$ cat config.mk
export PLATFORM = ihp-sg13g2
export DESIGN_NAME = uart_result_sender_flat
export DESIGN_NICKNAME = d
export VERILOG_FILES = /design/src/rtl/uart_result_sender_if.sv /design/src/rtl/uart_result_sender.sv /design/src/flat_wrapper.sv
export SDC_FILE = /design/constraint.sdc
export NUM_CORES = 1
export LEC_CHECK = 0
export BUFFER_PORTS_ARGS = -buffer_cell sg13g2_buf_2
export CAP_MARGIN = 20
export CORE_MARGIN = 35
export CORE_UTILIZATION = 60
export DETAILED_ROUTE_END_ITERATION = 8
export MAX_ROUTING_LAYER = Metal4
export PLACE_DENSITY = 0.82
export REMOVE_ABC_BUFFERS = 1
export SLEW_MARGIN = 20
export SYNTH_ARGS = -nofsm -noshare
export SYNTH_HDL_FRONTEND = slang
export SYNTH_SLANG_ARGS = --single-unit
$ cat constraint.sdc
create_clock -name clock -period 1.6 [get_ports clock]
set_clock_uncertainty 0.15 [all_clocks]
set_input_delay 0 -clock clock [delete_from_list [all_inputs] [get_ports clock]]
set_output_delay 0 -clock clock [all_outputs]
set_load 0.005 [all_outputs]
$ cat src/rtl/uart_result_sender_if.sv
// Signal bundle between the match controller, the result sender and the UART TX core.
// The sender uses the master view, and the controller/TX core side uses the slave view.
interface uart_result_sender_if;
    logic [1:0] UARTsend;
    logic [8:0] matchRow;
    logic       UARTsendComplete;
    logic       txBusy;
    logic       txStart;
    logic [7:0] txData;

    modport master (
        input  UARTsend, matchRow, txBusy,
        output txStart, txData, UARTsendComplete
    );

    modport slave (
        output UARTsend, matchRow, txBusy,
        input  txStart, txData, UARTsendComplete
    );
endinterface

$ cat src/rtl/uart_result_sender.sv
// Formats one template-match result as ASCII ("M" + 3 decimal digits + LF, or "N" + LF)
// and streams it through the UART TX core under its busy handshake.
module uart_result_sender #(
    parameter logic [7:0] MATCH_CHAR   = 8'h4D,
    parameter logic [7:0] NOMATCH_CHAR = 8'h4E,
    parameter logic [7:0] TERM_CHAR    = 8'h0A
) (
    input  logic                 clock,
    input  logic                 reset,
    uart_result_sender_if.master bus
);
    typedef enum logic [2:0] {
        IDLE, CONV_H, CONV_T, SEND, WAIT_BUSY, WAIT_IDLE, DONE, HOLD
    } state_t;

    state_t     state;
    logic       is_match;
    logic [8:0] rem;
    logic [2:0] hund;
    logic [3:0] tens;
    logic [3:0] units;
    logic [2:0] idx;
    logic [2:0] last_idx;
    logic [7:0] cur_byte;

    always_comb begin
        cur_byte = TERM_CHAR;
        if (is_match) begin
            case (idx)
                3'd0:    cur_byte = MATCH_CHAR;
                3'd1:    cur_byte = 8'h30 + {5'd0, hund};
                3'd2:    cur_byte = 8'h30 + {4'd0, tens};
                3'd3:    cur_byte = 8'h30 + {4'd0, units};
                default: cur_byte = TERM_CHAR;
            endcase
        end else if (idx == 3'd0) begin
            cur_byte = NOMATCH_CHAR;
        end
    end

    always_ff @(posedge clock) begin
        if (reset) begin
            state                <= IDLE;
            is_match             <= 1'b0;
            rem                  <= '0;
            hund                 <= '0;
            tens                 <= '0;
            units                <= '0;
            idx                  <= '0;
            last_idx             <= '0;
            bus.txStart          <= 1'b0;
            bus.txData           <= '0;
            bus.UARTsendComplete <= 1'b0;
        end else begin
            bus.txStart          <= 1'b0;
            bus.UARTsendComplete <= 1'b0;
            case (state)
                IDLE: begin
                    if (bus.UARTsend == 2'd1 || bus.UARTsend == 2'd2) begin
                        is_match <= (bus.UARTsend == 2'd1);
                        rem      <= bus.matchRow;
                        hund     <= '0;
                        tens     <= '0;
                        units    <= '0;
                        idx      <= '0;
                        if (bus.UARTsend == 2'd1) begin
                            state <= CONV_H;
                        end else begin
                            last_idx <= 3'd1;
                            state    <= SEND;
                        end
                    end
                end
                // Binary-to-decimal by repeated subtraction, one step per cycle.
                CONV_H: begin
                    if (rem >= 9'd100) begin
                        rem  <= rem - 9'd100;
                        hund <= hund + 3'd1;
                    end else begin
                        state <= CONV_T;
                    end
                end
                CONV_T: begin
                    if (rem >= 9'd10) begin
                        rem  <= rem - 9'd10;
                        tens <= tens + 4'd1;
                    end else begin
                        units    <= rem[3:0];
                        last_idx <= 3'd4;
                        state    <= SEND;
                    end
                end
                SEND: begin
                    if (!bus.txBusy) begin
                        bus.txStart <= 1'b1;
                        bus.txData  <= cur_byte;
                        state       <= WAIT_BUSY;
                    end
                end
                WAIT_BUSY: begin
                    if (bus.txBusy) state <= WAIT_IDLE;
                end
                WAIT_IDLE: begin
                    if (!bus.txBusy) begin
                        if (idx == last_idx) begin
                            state <= DONE;
                        end else begin
                            idx   <= idx + 3'd1;
                            state <= SEND;
                        end
                    end
                end
                DONE: begin
                    bus.UARTsendComplete <= 1'b1;
                    state                <= HOLD;
                end
                // Requester keeps UARTsend asserted after completion; wait for it to drop.
                HOLD: begin
                    if (bus.UARTsend == 2'd0 || bus.UARTsend == 2'd3) state <= IDLE;
                end
                default: state <= IDLE;
            endcase
        end
    end
endmodule

$ cat src/flat_wrapper.sv
// flat-port wrapper written by rule: the top's interface ports become plain ports
module uart_result_sender_flat 
#(
    parameter logic [7:0] MATCH_CHAR   = 8'h4D,
    parameter logic [7:0] NOMATCH_CHAR = 8'h4E,
    parameter logic [7:0] TERM_CHAR    = 8'h0A
)
  (clock, reset, bus_UARTsend, bus_matchRow, bus_txBusy, bus_txStart, bus_txData, bus_UARTsendComplete);
  uart_result_sender_if bus_i ();
  input  logic clock;
  input  logic reset;
  input wire logic [$bits(bus_i.UARTsend)-1:0] bus_UARTsend;
  input wire logic [$bits(bus_i.matchRow)-1:0] bus_matchRow;
  input wire logic [$bits(bus_i.txBusy)-1:0] bus_txBusy;
  output wire logic [$bits(bus_i.txStart)-1:0] bus_txStart;
  output wire logic [$bits(bus_i.txData)-1:0] bus_txData;
  output wire logic [$bits(bus_i.UARTsendComplete)-1:0] bus_UARTsendComplete;
  assign bus_i.UARTsend = bus_UARTsend;
  assign bus_i.matchRow = bus_matchRow;
  assign bus_i.txBusy = bus_txBusy;
  assign bus_txStart = bus_i.txStart;
  assign bus_txData = bus_i.txData;
  assign bus_UARTsendComplete = bus_i.UARTsendComplete;
  uart_result_sender #(.MATCH_CHAR(MATCH_CHAR), .NOMATCH_CHAR(NOMATCH_CHAR), .TERM_CHAR(TERM_CHAR)) u_core (.clock(clock), .reset(reset), .bus(bus_i));
endmodule
$ cat ihp-sg13g2_excerpts/config.mk
# From ihp-sg13g2/config.mk (excerpt)
# A value set with ?= is a default, which the design's own settings replace.
export DONT_USE_CELLS += \
sg13g2_lgcp_1 \
sg13g2_sighold \
sg13g2_slgcp_1 \
sg13g2_dfrbp_2
export IO_PLACER_V ?= Metal2
export IO_PLACER_H ?= Metal3
export MIN_ROUTING_LAYER    ?= Metal2
export MAX_ROUTING_LAYER    ?= Metal5
$ cat ihp-sg13g2_excerpts/tech.lef
# From ihp-sg13g2/lef/sg13g2_tech.lef (excerpt)
LAYER Metal2
  TYPE ROUTING ;
  DIRECTION VERTICAL ;
  PITCH 0.48 ;
  WIDTH 0.20 ;
END Metal2
LAYER Metal3
  TYPE ROUTING ;
  DIRECTION HORIZONTAL ;
  PITCH 0.42 ;
  WIDTH 0.20 ;
END Metal3
LAYER Metal4
  TYPE ROUTING ;
  DIRECTION VERTICAL ;
  PITCH 0.48 ;
  WIDTH 0.20 ;
END Metal4
LAYER Metal5
  TYPE ROUTING ;
  DIRECTION HORIZONTAL ;
  PITCH 0.42 ;
  WIDTH 0.20 ;
END Metal5
# From ihp-sg13g2/lef/sg13g2_stdcell.lef (excerpt)
SITE CoreSite
  CLASS CORE ;
  SIZE 0.48 BY 3.78 ;
END CoreSite
$ cat ihp-sg13g2_excerpts/setRC.tcl
# From ihp-sg13g2/setRC.tcl (excerpt)
# kohm/um and pF/um, for estimates until the routed wires are extracted.
set_layer_rc -layer Metal2 -resistance 2.53519E-03 -capacitance 1.69121E-04
set_layer_rc -layer Metal3 -resistance 1.54329E-03 -capacitance 1.82832E-04
set_layer_rc -layer Metal4 -resistance 6.31424E-04 -capacitance 1.66454E-04
set_layer_rc -layer Metal5 -resistance 6.84051E-04 -capacitance 8.57431E-05
set_wire_rc -signal -resistance 2.07259E-03 -capacitance 1.73072E-04
set_wire_rc -clock -resistance 2.48603E-03 -capacitance 1.44812E-04
$ cat ihp-sg13g2_excerpts/cells.lib
/* Parts of the Liberty data used for synthesis and timing (excerpt, values as in the source). It
   holds, for a selection of cell families, the type with the most total area after synthesis of run
   1. Some cells of the worst setup path after synthesis of run 1 are included. Some of that path's
   arcs have their delay table, with only the index points near the path's slews and loads. Of an
   arc's conditions, only those that set its delay on the path are kept. Further tables are
   examples, with their first few index points only. Other cells, attributes and tables are omitted.
   */
/* ihp-sg13g2/lib/sg13g2_stdcell_typ_1p20V_25C.lib */
library (sg13g2_stdcell_typ_1p20V_25C) {
  delay_model : table_lookup;
  capacitive_load_unit (1,pf);
  leakage_power_unit : "1pW";
  time_unit : "1ns";
  voltage_unit : "1V";
  input_threshold_pct_fall : 50;
  input_threshold_pct_rise : 50;
  nom_temperature : 25;
  nom_voltage : 1.2;
  output_threshold_pct_fall : 50;
  output_threshold_pct_rise : 50;
  slew_lower_threshold_pct_fall : 20;
  slew_lower_threshold_pct_rise : 20;
  slew_upper_threshold_pct_fall : 80;
  slew_upper_threshold_pct_rise : 80;
  operating_conditions (sg13g2_stdcell_typ_1p20V_25C) {
    process : 1;
    temperature : 25;
    voltage : 1.2;
  }
  power_lut_template (POWER_7x7ds1) {
    variable_1 : input_transition_time;
    variable_2 : total_output_net_capacitance;
  }
  lu_table_template (TIMING_DELAY_7x7ds1) {
    variable_1 : input_net_transition;
    variable_2 : total_output_net_capacitance;
  }
  power_lut_template (passive_POWER_7x1ds1) {
    variable_1 : input_transition_time;
  }
  cell (sg13g2_a21o_1) {
    area : 12.7008;
    pin (X) {
      direction : "output";
      function : "((A1*A2)+B1)";
      timing () {
        related_pin : "A1";
        timing_sense : positive_unate;
        timing_type : combinational;
        when : "!B1";
        cell_rise (TIMING_DELAY_7x7ds1) {
          index_1 ("0.0186, 0.0966");
          index_2 ("0.001, 0.0234");
          values ( \
            "0.0807687, 0.15146", \
            "0.116643, 0.187459" \
          );
        }
      }
    }
    pin (A1) {
      direction : "input";
      capacitance : 0.00271758;
      rise_capacitance : 0.00270998;
      fall_capacitance : 0.00272519;
    }
    pin (A2) {
      direction : "input";
      capacitance : 0.00280734;
      rise_capacitance : 0.00285139;
      fall_capacitance : 0.00276328;
    }
    pin (B1) {
      direction : "input";
      capacitance : 0.00263163;
      rise_capacitance : 0.00269596;
      fall_capacitance : 0.00256731;
    }
  }
  cell (sg13g2_a21oi_1) {
    area : 9.072;
    cell_leakage_power : 114.477;
    pin (Y) {
      direction : "output";
      function : "!((A1*A2)+B1)";
    }
    pin (A1) {
      direction : "input";
      capacitance : 0.00301392;
      rise_capacitance : 0.00298592;
      fall_capacitance : 0.00304192;
    }
    pin (A2) {
      direction : "input";
      capacitance : 0.00304949;
      rise_capacitance : 0.00309582;
      fall_capacitance : 0.00300316;
    }
    pin (B1) {
      direction : "input";
      capacitance : 0.00287829;
      rise_capacitance : 0.0029488;
      fall_capacitance : 0.00280779;
    }
  }
  cell (sg13g2_and3_1) {
    area : 12.7008;
    pin (X) {
      direction : "output";
      function : "(A*B*C)";
      timing () {
        related_pin : "B";
        timing_sense : positive_unate;
        timing_type : combinational;
        cell_rise (TIMING_DELAY_7x7ds1) {
          index_1 ("0.0186, 0.0966");
          index_2 ("0.001, 0.0234");
          values ( \
            "0.0991048, 0.174572", \
            "0.129781, 0.205969" \
          );
        }
      }
    }
    pin (A) {
      direction : "input";
      capacitance : 0.00253572;
      rise_capacitance : 0.0025286;
      fall_capacitance : 0.00254283;
    }
    pin (B) {
      direction : "input";
      capacitance : 0.00251441;
      rise_capacitance : 0.00255653;
      fall_capacitance : 0.00247229;
    }
    pin (C) {
      direction : "input";
      capacitance : 0.00252248;
      rise_capacitance : 0.00257661;
      fall_capacitance : 0.00246835;
    }
  }
  cell (sg13g2_buf_4) {
    area : 14.5152;
    pin (X) {
      direction : "output";
      function : "A";
      timing () {
        related_pin : "A";
        timing_sense : positive_unate;
        timing_type : combinational;
        cell_rise (TIMING_DELAY_7x7ds1) {
          index_1 ("0.0966, 0.174, 0.3294");
          index_2 ("0.001, 0.0936, 0.156");
          values ( \
            "0.112562, 0.189354, 0.233147", \
            "0.142069, 0.221334, 0.264958", \
            "0.186016, 0.270647, 0.313167" \
          );
        }
      }
    }
    pin (A) {
      direction : "input";
      capacitance : 0.00370215;
      rise_capacitance : 0.0038592;
      fall_capacitance : 0.00354511;
    }
  }
  cell (sg13g2_dfrbpq_1) {
    area : 48.9888;
    cell_leakage_power : 510.516;
    pin (Q) {
      direction : "output";
      function : "IQ";
    }
    pin (CLK) {
      direction : "input";
      capacitance : 0.00276968;
      rise_capacitance : 0.00296935;
      fall_capacitance : 0.00253673;
      internal_power () {
        rise_power (passive_POWER_7x1ds1) {
          index_1 ("0.0186, 0.0966, 0.174");
          values ( \
            "0.0110468, 0.0106605, 0.0106869" \
          );
        }
      }
    }
    pin (D) {
      direction : "input";
      capacitance : 0.00141962;
      rise_capacitance : 0.00140953;
      fall_capacitance : 0.00142972;
    }
    pin (RESET_B) {
      direction : "input";
      capacitance : 0.00508666;
      rise_capacitance : 0.00509659;
      fall_capacitance : 0.00507838;
    }
    ff (IQ,IQN) {
      clear : "RESET_B'";
      clocked_on : "CLK";
      next_state : "D";
    }
  }
  cell (sg13g2_nand2_1) {
    area : 7.2576;
    cell_leakage_power : 81.2456;
    pin (Y) {
      direction : "output";
      function : "!(A*B)";
    }
    pin (A) {
      direction : "input";
      capacitance : 0.00288593;
      rise_capacitance : 0.00292764;
      fall_capacitance : 0.00284422;
    }
    pin (B) {
      direction : "input";
      capacitance : 0.00297812;
      rise_capacitance : 0.00309603;
      fall_capacitance : 0.0028602;
    }
  }
  cell (sg13g2_nor2_1) {
    area : 7.2576;
    cell_leakage_power : 82.9235;
    pin (Y) {
      direction : "output";
      function : "!(A+B)";
    }
    pin (A) {
      direction : "input";
      capacitance : 0.00304068;
      rise_capacitance : 0.00301218;
      fall_capacitance : 0.00306918;
    }
    pin (B) {
      direction : "input";
      capacitance : 0.00291906;
      rise_capacitance : 0.00299277;
      fall_capacitance : 0.00284534;
    }
  }
  cell (sg13g2_o21ai_1) {
    area : 9.072;
    cell_leakage_power : 126.64;
    pin (Y) {
      direction : "output";
      function : "!((A1+A2)*B1)";
      timing () {
        related_pin : "A2";
        timing_sense : negative_unate;
        timing_type : combinational;
        cell_fall (TIMING_DELAY_7x7ds1) {
          index_1 ("0.0966, 0.174, 0.3294");
          index_2 ("0.001, 0.0234");
          values ( \
            "0.0625656, 0.168741", \
            "0.0752713, 0.197652", \
            "0.0903018, 0.244209" \
          );
        }
      }
      internal_power () {
        related_pin : "B1";
        rise_power (POWER_7x7ds1) {
          index_1 ("0.0186, 0.0966");
          index_2 ("0.001, 0.0234, 0.039");
          values ( \
            "0.00172614, 0.00224959, 0.00224182", \
            "0.00156982, 0.00200902, 0.00204874" \
          );
        }
      }
    }
    pin (A1) {
      direction : "input";
      capacitance : 0.00337155;
      rise_capacitance : 0.00346418;
      fall_capacitance : 0.00327892;
    }
    pin (A2) {
      direction : "input";
      capacitance : 0.0033406;
      rise_capacitance : 0.00352754;
      fall_capacitance : 0.00315366;
    }
    pin (B1) {
      direction : "input";
      capacitance : 0.00320963;
      rise_capacitance : 0.00329962;
      fall_capacitance : 0.00311964;
    }
  }
}
## Word-level counts from Yosys, hierarchy flattened

Cells that the tools add are included.

- Register bits: 40
- Input bits: 14
- Output and inout port bits: 10
- Word-level logic and storage cells: 101

- Add/sub/neg operators: 8
- Order comparisons: 2
- Eq/ne operators: 25
- Multiplexer cells: 34
- Bitwise gates (word level): 2
- Reductions and logical operators: 19

Operator list:

| kind | count |
|---|---|
| $mux W3 | 15 |
| $pmux W8 S4 | 1 |
| $mux W9 | 3 |
| $pmux W9 S3 | 1 |
| $pmux W3 S8 | 1 |
| $pmux W3 S2 | 3 |
| $pmux W4 S2 | 2 |
| $add A6 B4 Y7 const A | 2 |
| $ne A2 B2 Y1 const B | 7 |
| $eq A3 B2 Y1 const B | 4 |
| $eq A3 B3 Y1 const B | 4 |
| $mux W4 | 3 |
| $reduce_and A4 Y1 | 3 |
| $ge A9 B4 Y1 const B | 1 |
| $ge A9 B7 Y1 const B | 1 |
| $reduce_and A3 Y1 | 3 |
| $sub A9 B4 Y9 const B | 1 |
| $sub A9 B7 Y9 const B | 1 |
| $mux W8 | 1 |
| $ne A2 B1 Y1 const B | 4 |
| $add A6 B3 Y7 const A | 1 |
| $mux W7 | 1 |
| $reduce_and A7 Y1 | 1 |
| $add A3 B1 Y3 const B | 2 |
| 15 further kinds | 24 |

## Longest topological paths before layout

Gate-level depths: netlist of run 1.

- Word-level depth: 4
- Gate-level depth with buffers: 8
- Depth with buffers taken out: 5

## Worst setup path after synthesis of run 1

No wires, ideal clock.

- Path type: register -> register
- Start: reg u_core.rem[2]
- End: reg u_core.rem[3]
- Setup time: 119 ps
- Arrival time: 986 ps
- Data required time: 1331 ps
- Path slack: 346 ps
- Stages on the path, launching flop included: 8
- Path buffers: 2
- Period minus slack after synthesis: 1254 ps
- Path through: dfrbpq_1 -> o21ai_1 -> buf_2 -> and2_1 -> a221oi_1 -> buf_4 -> a21o_1 -> and3_1

- Word-level cells in the longest chain between the ends: 3
- Elaborated cells between the ends (all ways): 10
- Those cells by class: add/sub: 2; order compare: 2; eq/ne: 2; mux: 3; reduce/logical: 1

RTL lines:

| element | RTL line | source |
|---|---|---|
| start: declaration | uart_result_sender.sv:18 | `logic [8:0] rem;` |
| start signal: assignment | uart_result_sender.sv:61 | `rem <= bus.matchRow;` |
| start signal: assignment | uart_result_sender.sv:77 | `rem <= rem - 9'd100;` |
| start signal: assignment | uart_result_sender.sv:85 | `rem <= rem - 9'd10;` |
| $sub A9 B4 Y9 (tied with other cells) | uart_result_sender.sv:85 |  |
| $mux W9 (tied with other cells) | uart_result_sender.sv:84 | `if (rem >= 9'd10) begin` |
| $pmux W9 S3 or $reduce_and A4 Y1 (tied branches) | -- |  |

Parallel ways exist; a longest one is shown, timed or not. The select of a mux whose other input is x is not followed.
A chain may end at the register's enable or synchronous reset.

## Worst setup path in the final report of run 1

- Start: reg u_core.state[1]
- End: reg u_core.state[0]

- Word-level cells in the longest chain between the ends: 3
- Elaborated cells between the ends (all ways): 17
- Those cells by class: eq/ne: 14; mux: 1; reduce/logical: 2

RTL lines:

| element | RTL line | source |
|---|---|---|
| start: declaration | uart_result_sender.sv:16 | `state_t state;` |
| start signal: assignment | uart_result_sender.sv:43 | `state <= IDLE;` |
| start signal: assignment | uart_result_sender.sv:67 | `state <= CONV_H;` |
| start signal: assignment | uart_result_sender.sv:70 | `state <= SEND;` |
| $eq A3 B3 Y1 (tied with other cells) | uart_result_sender.sv:57 | `case (state)` |
| $ne A2 B1 Y1 (no source line) or $ne A2 B2 Y1 (tied branches) | -- |  |
| $reduce_and A7 Y1 (no source line) | -- |  |

Parallel ways exist; a longest one is shown, timed or not.

## Cells and area after synthesis of run 1, for the excerpt's cell types

Cells by type:

| cell type | count | area of all instances (µm²) |
|---|---|---|
| dfrbpq_1 | 37 | 1812.6 |
| o21ai_1 | 31 | 281.2 |
| nor2_1 | 30 | 217.7 |
| a21oi_1 | 22 | 199.6 |
| nand2_1 | 24 | 174.2 |
| a21o_1 | 12 | 152.4 |
| and3_1 | 4 | 50.8 |
| buf_4 | 2 | 29.0 |
| other types (29) | 137 | 1499.9 |
| total | 299 | 4417.4 |

## Cell delays on the worst setup path before layout of run 1

No wires, ideal clock.

- Path type: register -> register
- Launch clock arrival: 0.0000 ns

Arc by arc:

| cell type | timing arc | transitions | input slew (ns) | fanout | load (pF) | arc delay (ns) |
|---|---|---|---|---|---|---|
| dfrbpq_1 | CLK -> Q | rise -> rise | 0.0000 | 7 | 0.0275 | 0.2238 |
| o21ai_1 | A2 -> Y | rise -> fall | 0.1195 | 1 | 0.0026 | 0.0741 |
| buf_2 | A -> X | fall -> fall | 0.0435 | 8 | 0.0248 | 0.1048 |
| and2_1 | A -> X | fall -> fall | 0.0507 | 3 | 0.0092 | 0.0910 |
| a221oi_1 | A1 -> Y | fall -> rise | 0.0399 | 1 | 0.0039 | 0.1402 |
| buf_4 | A -> X | rise -> rise | 0.1186 | 10 | 0.0319 | 0.1468 |
| a21o_1 | A1 -> X | rise -> rise | 0.0520 | 1 | 0.0026 | 0.1010 |
| and3_1 | B -> X | rise -> rise | 0.0274 | 1 | 0.0014 | 0.1039 |

- Arrival time: 0.9857 ns
- Data required time: 1.3315 ns
- Path slack: 0.3458 ns

==> results of run 1 <==
-- logic make-up (layout without fill, tap and decap cells) --
family,after synthesis,in the layout
muxes,8,8
other,2,38
xor gates and xnor gates,10,10
buffers and inverters,32,85
DFF,37,37
and+or+nand+nor,121,121
AOI/OAI and AO/OA,89,89
-- timing repair --
| action | in CTS | in global routing |
|---|---|---|
| hold endpoints to repair | 19 | 0 |
| setup endpoints to repair | 0 | 1 |
| resized for setup | 0 | 1 |
| hold buffers | 11 | 0 |
-- synth_stat cells (6+ instances only) --
master	number	area, um2
dfrbpq_1	37	1813
inv_1	14	76.20
nor2b_1	6	54.43
nand3_1	8	72.58
a21oi_1	22	199.6
o21ai_1	31	281.2
xor2_1	7	101.6
a22oi_1	17	184.4
nor3_1	10	90.72
nand2b_1	7	63.50
mux2_1	7	127.0
nor2_1	30	217.7
a221oi_1	7	101.6
a21o_1	12	152.4
nand2_1	24	174.2
buf_1	9	65.32
-- flip-flops by register name, summed over array words and instances (netlist names) --
| signal | flops |
|---|---|
| u_core.units | 4 |
| u_core.state | 3 |
| u_core.hund | 3 |
| u_core.bus.UARTsendComplete | 1 |
| u_core.idx | 3 |
| u_core.bus.txStart | 1 |
| u_core.last_idx | 2 |
| u_core.rem | 9 |
| u_core.tens | 4 |
| u_core.is_match | 1 |
| u_core.bus.txData | 6 |
-- power by group through the flow --
| stage | combinational (W) | sequential, W | clock [W] |
|---|---|---|---|
| 2_1_floorplan | 0.000980 | 0.00166 | 0 |
| 3_3_place_gp | 0.00139 | 0.00164 | 0 |
| 3_5_place_dp | 0.00141 | 0.00164 | 0 |
| 4_1_cts | 0.00143 | 0.00163 | 0.000440 |
| 5_1_grt | 0.00161 | 0.00165 | 0.000470 |
| 6_report | 0.00148 | 0.00163 | 0.000424 |
-- worst max-delay path: stages (launching register included) --
cell	delay [ns]
dfrbpq_1	0.24
buf_1	0.19
nor2_1	0.12
a221oi_1	0.31
nand3_1	0.19
a221oi_1	0.17
-- path summary, 6_finish.rpt --
check | from | endpoint | slack (ns) | cells after the start
worst min-delay path | bus_matchRow[5] | u_core.rem[5] | 0.01 | 5
worst max-delay path | u_core.state[1] | u_core.state[0] | 0.08 | 5
worst max register to register | u_core.state[1] | u_core.state[0] | 0.08 | 5
worst min register to register | u_core.bus.txData[0] | u_core.bus.txData[0] | 0.15 | 2
-- routing by layer --
metal   vias to the layer above  global-route usage  part of all wire
Metal1                     1226                   -                 -
Metal4                        0                   0             0.044
Metal2                     1096              0.1244              0.51
Metal3                       79             0.08486              0.44
Metal5                        -                   -                 0
-- per-stage QoR --
step | instance area, um2 | total power [W] | utilization | setup WS (ns)
after CTS | 5193 | 0.003502 | 0.7657 | 0.1288
after floorplan | 4478 | 0.002640 | - | 0.03029
after global placement | 4866 | 0.003030 | 0.7175 | 0.2039
after global routing | 5195 | 0.003727 | 0.7659 | 0.004672
final | 5195 | 0.003529 | 0.7659 | 0.08313
after detailed placement | 4866 | 0.003053 | 0.7175 | 0.1427
-- cell type report --
cell class / instances / area, um2
Tie cell: 38 / 275.8
Sequential cell: 37 / 1813
Multi-Input combinational cell: 228 / 2313
Fill cell: 321 / 1588
Inverter: 14 / 76.20
Timing Repair Buffer: 59 / 569.7
Clock inverter: 3 / 16.33
Clock buffer: 9 / 130.6
==> results_tabular.tex, run 1 <==
\begin{tabular}{lr}
\hline
Metric & Value \\
\hline
\multicolumn{2}{l}{\textbf{Status}} \\
\quad Status & completed \\
\multicolumn{2}{l}{\textbf{Global route}} \\
\quad Largest net degree at the start of global routing & 9 \\
\quad Grt ovf & 0 \\
\quad First-pass GRT wire length & 14500 um \\
\quad Antenna violations before repair & 0 \\
\quad Overall track demand over capacity in global routing & 0.07095 \\
\quad Via count of the first global-routing pass & approximately 2400 \\
\multicolumn{2}{l}{\textbf{Floorplan}} \\
\quad Total core area & about 6800 um2 \\
\quad Starting density of the core & 0.6514 \\
\quad Area of the die & 24280 um2 \\
\quad Die extent in x & roughly 160 um \\
\quad \# IOs & 24 \\
\quad Tapcells inserted & 0 \\
\quad Die Span Y & about 160 um \\
\quad Total number of placement rows & 21 \\
\multicolumn{2}{l}{\textbf{Routing}} \\
\quad WL Metal3 & $\sim$4000 um \\
\quad Average wire length per cell after detail routing & roughly 24 um \\
\quad DRT Wirelength & just over 9000 um \\
\quad Via/cell ratio & 6.188 \\
\quad Sum of Metal4 wire segment lengths after detailed routing & 403 um \\
\quad Drt initial violations & between 200 and 250 \\
\quad DRT antenna net count & 0 \\
\quad Total number of vias & between 2000 and 2500 \\
\quad Wire length on Metal2 & roughly 4700 um \\
\quad Drt drc & 0 \\
\quad Number of optimization iterations in the first detailed-route pass & 4 \\
\multicolumn{2}{l}{\textbf{Timing}} \\
\quad Final-layout setup total negative slack & 0 ns \\
\quad Shortest clock period the worst path allows after layout & approximately 1.5 ns \\
\quad Smallest hold slack & 0.01437 ns \\
\quad Setup violation total in the final timing report & 0 \\
\quad Number of hold violations in the final report & 0 \\
\quad Final Max Slew Viols & 0 \\
\quad Pins over their fanout limit & 0 \\
\quad Maximum frequency from static timing analysis & 659.3 MHz \\
\quad Relative max-transition margin & 0.8772 \\
\quad Portion of the clock cycle consumed by the worst path in the final layout & 0.9480 \\
\quad Worst-Margin Slew & 0.3080 ns \\
\quad RSZ-0062 raised after global routing & false \\
\multicolumn{2}{l}{\textbf{Final layout}} \\
\quad Fraction of layout cells with a size suffix above 1 & 0.1057 \\
\quad Layout Area Growth over Synthesis & 17.58\% \\
\quad Highest-count cells in the layout ignoring fill and taps & 37 x dfrbpq\_1, 37 x tiehi, 31 x o21ai\_1 \\
\quad Number of antenna cells inserted & 0 \\
\quad Finished Layout Cells & between 300 and 400 \\
\quad Final layout net count & between 400 and 500 \\
\multicolumn{2}{l}{\textbf{Worst setup path}} \\
\quad Critical path data arrival time & approximately 1.5 ns \\
\quad Setup crit start kind & register \\
\quad CP Class & register to register \\
\quad CP max FO & 8 \\
\quad Sort of element at the end of the critical path & register \\
\quad Required time of the critical path & about 1.5 ns \\
\multicolumn{2}{l}{\textbf{Yosys}} \\
\quad Dominant combinational cell family by area after synthesis & simple AND/OR/NAND/NOR gates \\
\quad Yosys warning total & 1 \\
\quad Gate count of the mapped netlist & between 200 and 300 \\
\quad Sequential-to-total area share from yosys stat & 0.4103 \\
\quad Post-synthesis share of cell area spent on and, or, nand and nor gates & 0.2493 \\
\quad Compound-Gate Fraction of Synth Area & 0.2081 \\
\quad Netlist area before placement & 4418 um2 \\
\quad Number of distinct library cells after synthesis & 37 \\
\quad Top flip-flop cell by instance count after synthesis & dfrbpq\_1 \\
\quad Number of storage elements in the synthesis netlist & 37 \\
\quad Mapped Avg Cell Area & 14.78 um2 \\
\quad Post-synthesis mux area share & 0.03327 \\
\quad Xor-xnor portion of the synthesized cell area & 0.03286 \\
\multicolumn{2}{l}{\textbf{Power}} \\
\quad Share of total power in combinational logic & 0.418 \\
\quad Share of power burned in registers & 0.462 \\
\quad Leakage power figure & approximately 120 nW \\
\quad Total power per unit cell area & 679.4 nW/um2 \\
\quad Peak supply drop & $\sim$0.0055 V \\
\quad Psw & $\sim$0.0012 W \\
\quad Internal power & between 0.002 and 0.0025 W \\
\quad Clock Power Share & 0.120 \\
\quad Sw Share & 0.3417 \\
\multicolumn{2}{l}{\textbf{Clocking}} \\
\quad Clock latency at the later pin of the worst-skew pair & 0.22 ns \\
\quad Root buffer selected by CTS & buf\_4 \\
\quad CTS H-tree depth & 3 \\
\quad Clock tree from TritonCTS & done \\
\quad Total clock buffers created by CTS & 9 \\
\quad CTS Buffer Depth & 2 \\
\quad Clock transition at the register clock pins on the worst setup and hold paths after CTS & 0.04 ns \\
\quad Post-CTS Repair Setup Buffers & 0 \\
\quad CTS sink count & 37 \\
\multicolumn{2}{l}{\textbf{Placed design}} \\
\quad Sum of net half-perimeters after detailed placement & about 7100 um \\
\quad Routability Congestion & about 0.58 \\
\quad Number of input and output port buffers inserted & 22 \\
\quad Post-placement cell count & around 370 \\
\multicolumn{2}{l}{\textbf{Min path}} \\
\quad HP Class & input port to register \\
\multicolumn{2}{l}{\textbf{Run}} \\
\quad MaxCap Viol Count & 0 \\
\hline
\end{tabular}
No activity file was read; power rests on OpenSTA's default activity.
==> run 2: changes to the inputs <==
Settings changed: PLACE_DENSITY 0.82 to 0.93, SETUP_SLACK_MARGIN from default to 0.5.
==> run 2 against run 1 <==
  * The run now ends with setup timing unresolved
  * Sequential share of layout area decreased by 4.7 points
  * First-iteration DRC count increased to 3.7 times the previous value
  * Power increased by 32%
  * Via count increased by 46%
  * Cell area increased by 17%
  * Register-to-register slack got worse by 0.10 ns
  * Largest power group is now combinational logic
  * Die area unchanged
  * Worst setup slack got worse by 0.10 ns
  * Global-route usage increased by 2.5 points
==> results_tabular.tex, run 2 (synthesis results as in run 1) <==
\begin{tabular}{lr}
\hline
Metric & Value \\
\hline
\multicolumn{2}{l}{\textbf{Placed design}} \\
\quad Sum of net half-perimeters after detailed placement & 6907 um (-3.3\%) \\
\quad Number of input and output port buffers inserted & 22 (unchanged) \\
\quad Pre-CTS setup slack & 0.1374 ns (-0.005348 ns) \\
\quad Routability Congestion & 0.5837 (about the same) \\
\multicolumn{2}{l}{\textbf{Routing}} \\
\quad DRT Wirelength & 16350 um (+79\%) \\
\quad Total number of vias & 3505 (+46\%) \\
\quad Via/cell ratio & 7.653 (+24\%) \\
\quad Drt initial violations & 812 (+270\%) \\
\quad Number of optimization iterations in the first detailed-route pass & 5 (+1) \\
\quad Average wire length per cell after detail routing & 35.69 um (+52\%) \\
\quad Drt drc & 0 (unchanged) \\
\quad DRT antenna net count & 0 (unchanged) \\
\multicolumn{2}{l}{\textbf{Floorplan}} \\
\quad Die Span Y & 155.8 um (unchanged) \\
\quad Total number of placement rows & 21 (unchanged) \\
\quad \# IOs & 24 (unchanged) \\
\quad Starting density of the core & 0.6514 (unchanged) \\
\quad Die extent in x & 155.8 um (unchanged) \\
\quad Area of the die & 24280 um2 (unchanged) \\
\quad Total core area & 6782 um2 (unchanged) \\
\quad Tapcells inserted & 0 (unchanged) \\
\multicolumn{2}{l}{\textbf{Global route}} \\
\quad Antenna violations before repair & 0 (unchanged) \\
\quad Largest net degree at the start of global routing & 9 (unchanged) \\
\quad Via count of the first global-routing pass & 2810 (+16\%) \\
\quad Overall track demand over capacity in global routing & 0.09574 (+0.02479) \\
\quad Grt ovf & 0 (unchanged) \\
\quad First-pass GRT wire length & 19270 um (+33\%) \\
\multicolumn{2}{l}{\textbf{Final layout}} \\
\quad Final layout net count & 471 (+17\%) \\
\quad Number of antenna cells inserted & 0 (unchanged) \\
\quad Register ranked first by flip-flop count & u\_core.rem \\
\quad Max reg flops & 9 (unchanged) \\
\quad Most common cell after layout, fill and taps aside & buf\_1 \\
\quad Largest regs & u\_core.rem: 9 flops, u\_core.bus.txData: 6 flops \\
\quad Highest-count cells in the layout ignoring fill and taps & 61 x buf\_1, 48 x buf\_2, 37 x tiehi \\
\quad Layout Area Growth over Synthesis & 37.78\% \\
\quad Fraction of layout cells with a size suffix above 1 & 0.2686 (+0.1629) \\
\quad Filler cell count in the final layout & 159 (-50\%) \\
\multicolumn{2}{l}{\textbf{Worst setup path}} \\
\quad Critical path data arrival time & 1.57 ns (+0.12 ns) \\
\quad Required time of the critical path & 1.54 ns (about the same) \\
\quad CP max FO & 4 (-4) \\
\quad Delay-heaviest family, CP & compound AO/OA/AOI/OAI gates \\
\quad Number of logic stages on the critical path including buffering & 7 (+2) \\
\quad Number of buffers and inverters on the critical path & 2 (+1) \\
\quad Most frequent cell on the critical path & buf\_2 \\
\quad Setup crit start kind & register \\
\quad Cell breakdown of the critical path & o21ai\_1 > nand3\_1 > buf\_2 > buf\_2 > a221oi\_1 > nor2\_1 > nor3\_1 \\
\quad CP max-delay cell & o21ai\_1 \\
\quad Depth of the most critical reg-to-reg path & 7 (+2) \\
\quad CP Class & register to register \\
\quad Critical path's largest stage delay & 0.26 ns (-0.05 ns) \\
\quad Sort of element at the end of the critical path & register \\
\multicolumn{2}{l}{\textbf{Clocking}} \\
\quad CTS H-tree depth & 3 (unchanged) \\
\quad Total clock buffers created by CTS & 9 (unchanged) \\
\quad Clock latency at the later pin of the worst-skew pair & 0.24 ns (+0.02 ns) \\
\quad Clock tree from TritonCTS & done \\
\quad CTS Buffer Depth & 2 (unchanged) \\
\quad Clock transition at the register clock pins on the worst setup and hold paths after CTS & 0.04 ns (about the same) \\
\quad CTS sink count & 37 (unchanged) \\
\quad Root buffer selected by CTS & buf\_4 \\
\multicolumn{2}{l}{\textbf{Timing}} \\
\quad Final worst slack & -0.02104 ns (-0.1042 ns) \\
\quad Pins over their fanout limit & 0 (unchanged) \\
\quad Relative max-transition margin & 0.8865 (+0.009318) \\
\quad RSZ-0062 raised after global routing & true \\
\quad Final Max Slew Viols & 0 (unchanged) \\
\quad Portion of the clock cycle consumed by the worst path in the final layout & 1.013 (+0.06510) \\
\quad Maximum frequency from static timing analysis & 616.9 MHz (-6.4\%) \\
\quad Final-layout setup total negative slack & -0.02104 ns (-0.02104 ns) \\
\quad Worst-Margin Slew & 0.2847 ns (-0.02336 ns) \\
\quad Shortest clock period the worst path allows after layout & 1.621 ns (+0.1042 ns) \\
\quad Number of hold violations in the final report & 0 (unchanged) \\
\quad Setup violation total in the final timing report & 1 (+1) \\
\multicolumn{2}{l}{\textbf{Status}} \\
\quad Status & finished with violations \\
\quad Violations in the final reports & setup timing \\
\multicolumn{2}{l}{\textbf{Min path}} \\
\quad HP Class & input port to register \\
\quad Worst hold stages & 5 (unchanged) \\
\multicolumn{2}{l}{\textbf{Run}} \\
\quad MaxCap Viol Count & 0 (unchanged) \\
\multicolumn{2}{l}{\textbf{Power}} \\
\quad Leakage power figure & 104.8 nW (-15\%) \\
\quad Peak supply drop & 0.01175 V (+110\%) \\
\quad Total power per unit cell area & 765.7 nW/um2 (+13\%) \\
\hline
\end{tabular}
run 2: cell count changes in the layout (fill, tap and decap cells not counted), moves of 8 or more:
cell      change
buf_1        +36
buf_2        +25
buf_8         +8
dfrbpq_1     -13
dfrbpq_2     +13
nand2_1       -9
nand2_2       +9
nor2_1        -8
nor2_2        +8
run 2: power breakdown:
group          total [W]  switching, W  internal [W]
registers        0.00169      0.000167       0.00152
logic            0.00252       0.00143       0.00108
clock network   0.000455      0.000243      0.000212
run 2: stage by stage:
| stage | std cells | util | power (W) | hold WS (ns) | cell area (um2) |
|---|---|---|---|---|---|
| floorplan | 317 | - | 0.002640 | -0.09728 | 4478 |
| global placement | 359 | 0.7116 | 0.002995 | 0.02799 | 4826 |
| detailed placement | 359 | 0.7116 | 0.003034 | 0.04605 | 4826 |
| CTS | 436 | 0.8593 | 0.003946 | 0.004798 | 5828 |
| global route | 458 | 0.8975 | 0.004749 | 0.03757 | 6087 |
| finish | 458 | 0.8975 | 0.004661 | 0.04892 | 6087 |
run 2: layout make-up:
| type | count | area (um2) | area share |
|---|---|---|---|
| inverters | 14 | 78.02 | 0.01282 |
| repair buffers | 129 | 1263 | 0.2075 |
| flip-flops and latches | 37 | 1836 | 0.3016 |
| clock inverters | 3 | 16.33 | 0.002683 |
| clock buffers | 9 | 130.6 | 0.02146 |
| tie cells | 38 | 275.8 | 0.04531 |
| multi-input cells | 228 | 2488 | 0.4086 |
run 2: worst paths after layout:
check,startpoint,end,slack (ns)
hold / removal,bus_matchRow[1],u_core.rem[1],0.05
hold reg to reg,u_core.tens[0],u_core.tens[0],0.19
setup reg to reg,u_core.rem[1],u_core.last_idx[0],-0.02
setup / recovery,u_core.rem[1],u_core.last_idx[0],-0.02
run 2: layer usage:
metal   vias to the layer above  global-route usage  wire length [um]
Metal3                      582             0.09675              6259
Metal2                     1560              0.1829              6699
Metal4                        0            0.007315              3388
Metal1                     1363                   -                 -
Metal5                        -                   -                 0
run 2: what timing repair did:
| item | in CTS | in global routing |
|---|---|---|
| hold endpoints to repair | 19 | 0 |
| setup buffers | 53 | 22 |
| hold buffers | 12 | 0 |
| setup endpoints to repair | 36 | 36 |
| gates cloned | 0 | 0 |
| pin swaps | 32 | 27 |
| gates resized for setup | 63 | 23 |
run 2: worst reg2reg max path: stages (launching register included):
cell	delay, ns
dfrbpq_2	0.21
o21ai_1	0.26
nand3_1	0.16
buf_2	0.14
buf_2	0.09
a221oi_1	0.24
nor2_1	0.11
nor3_1	0.12
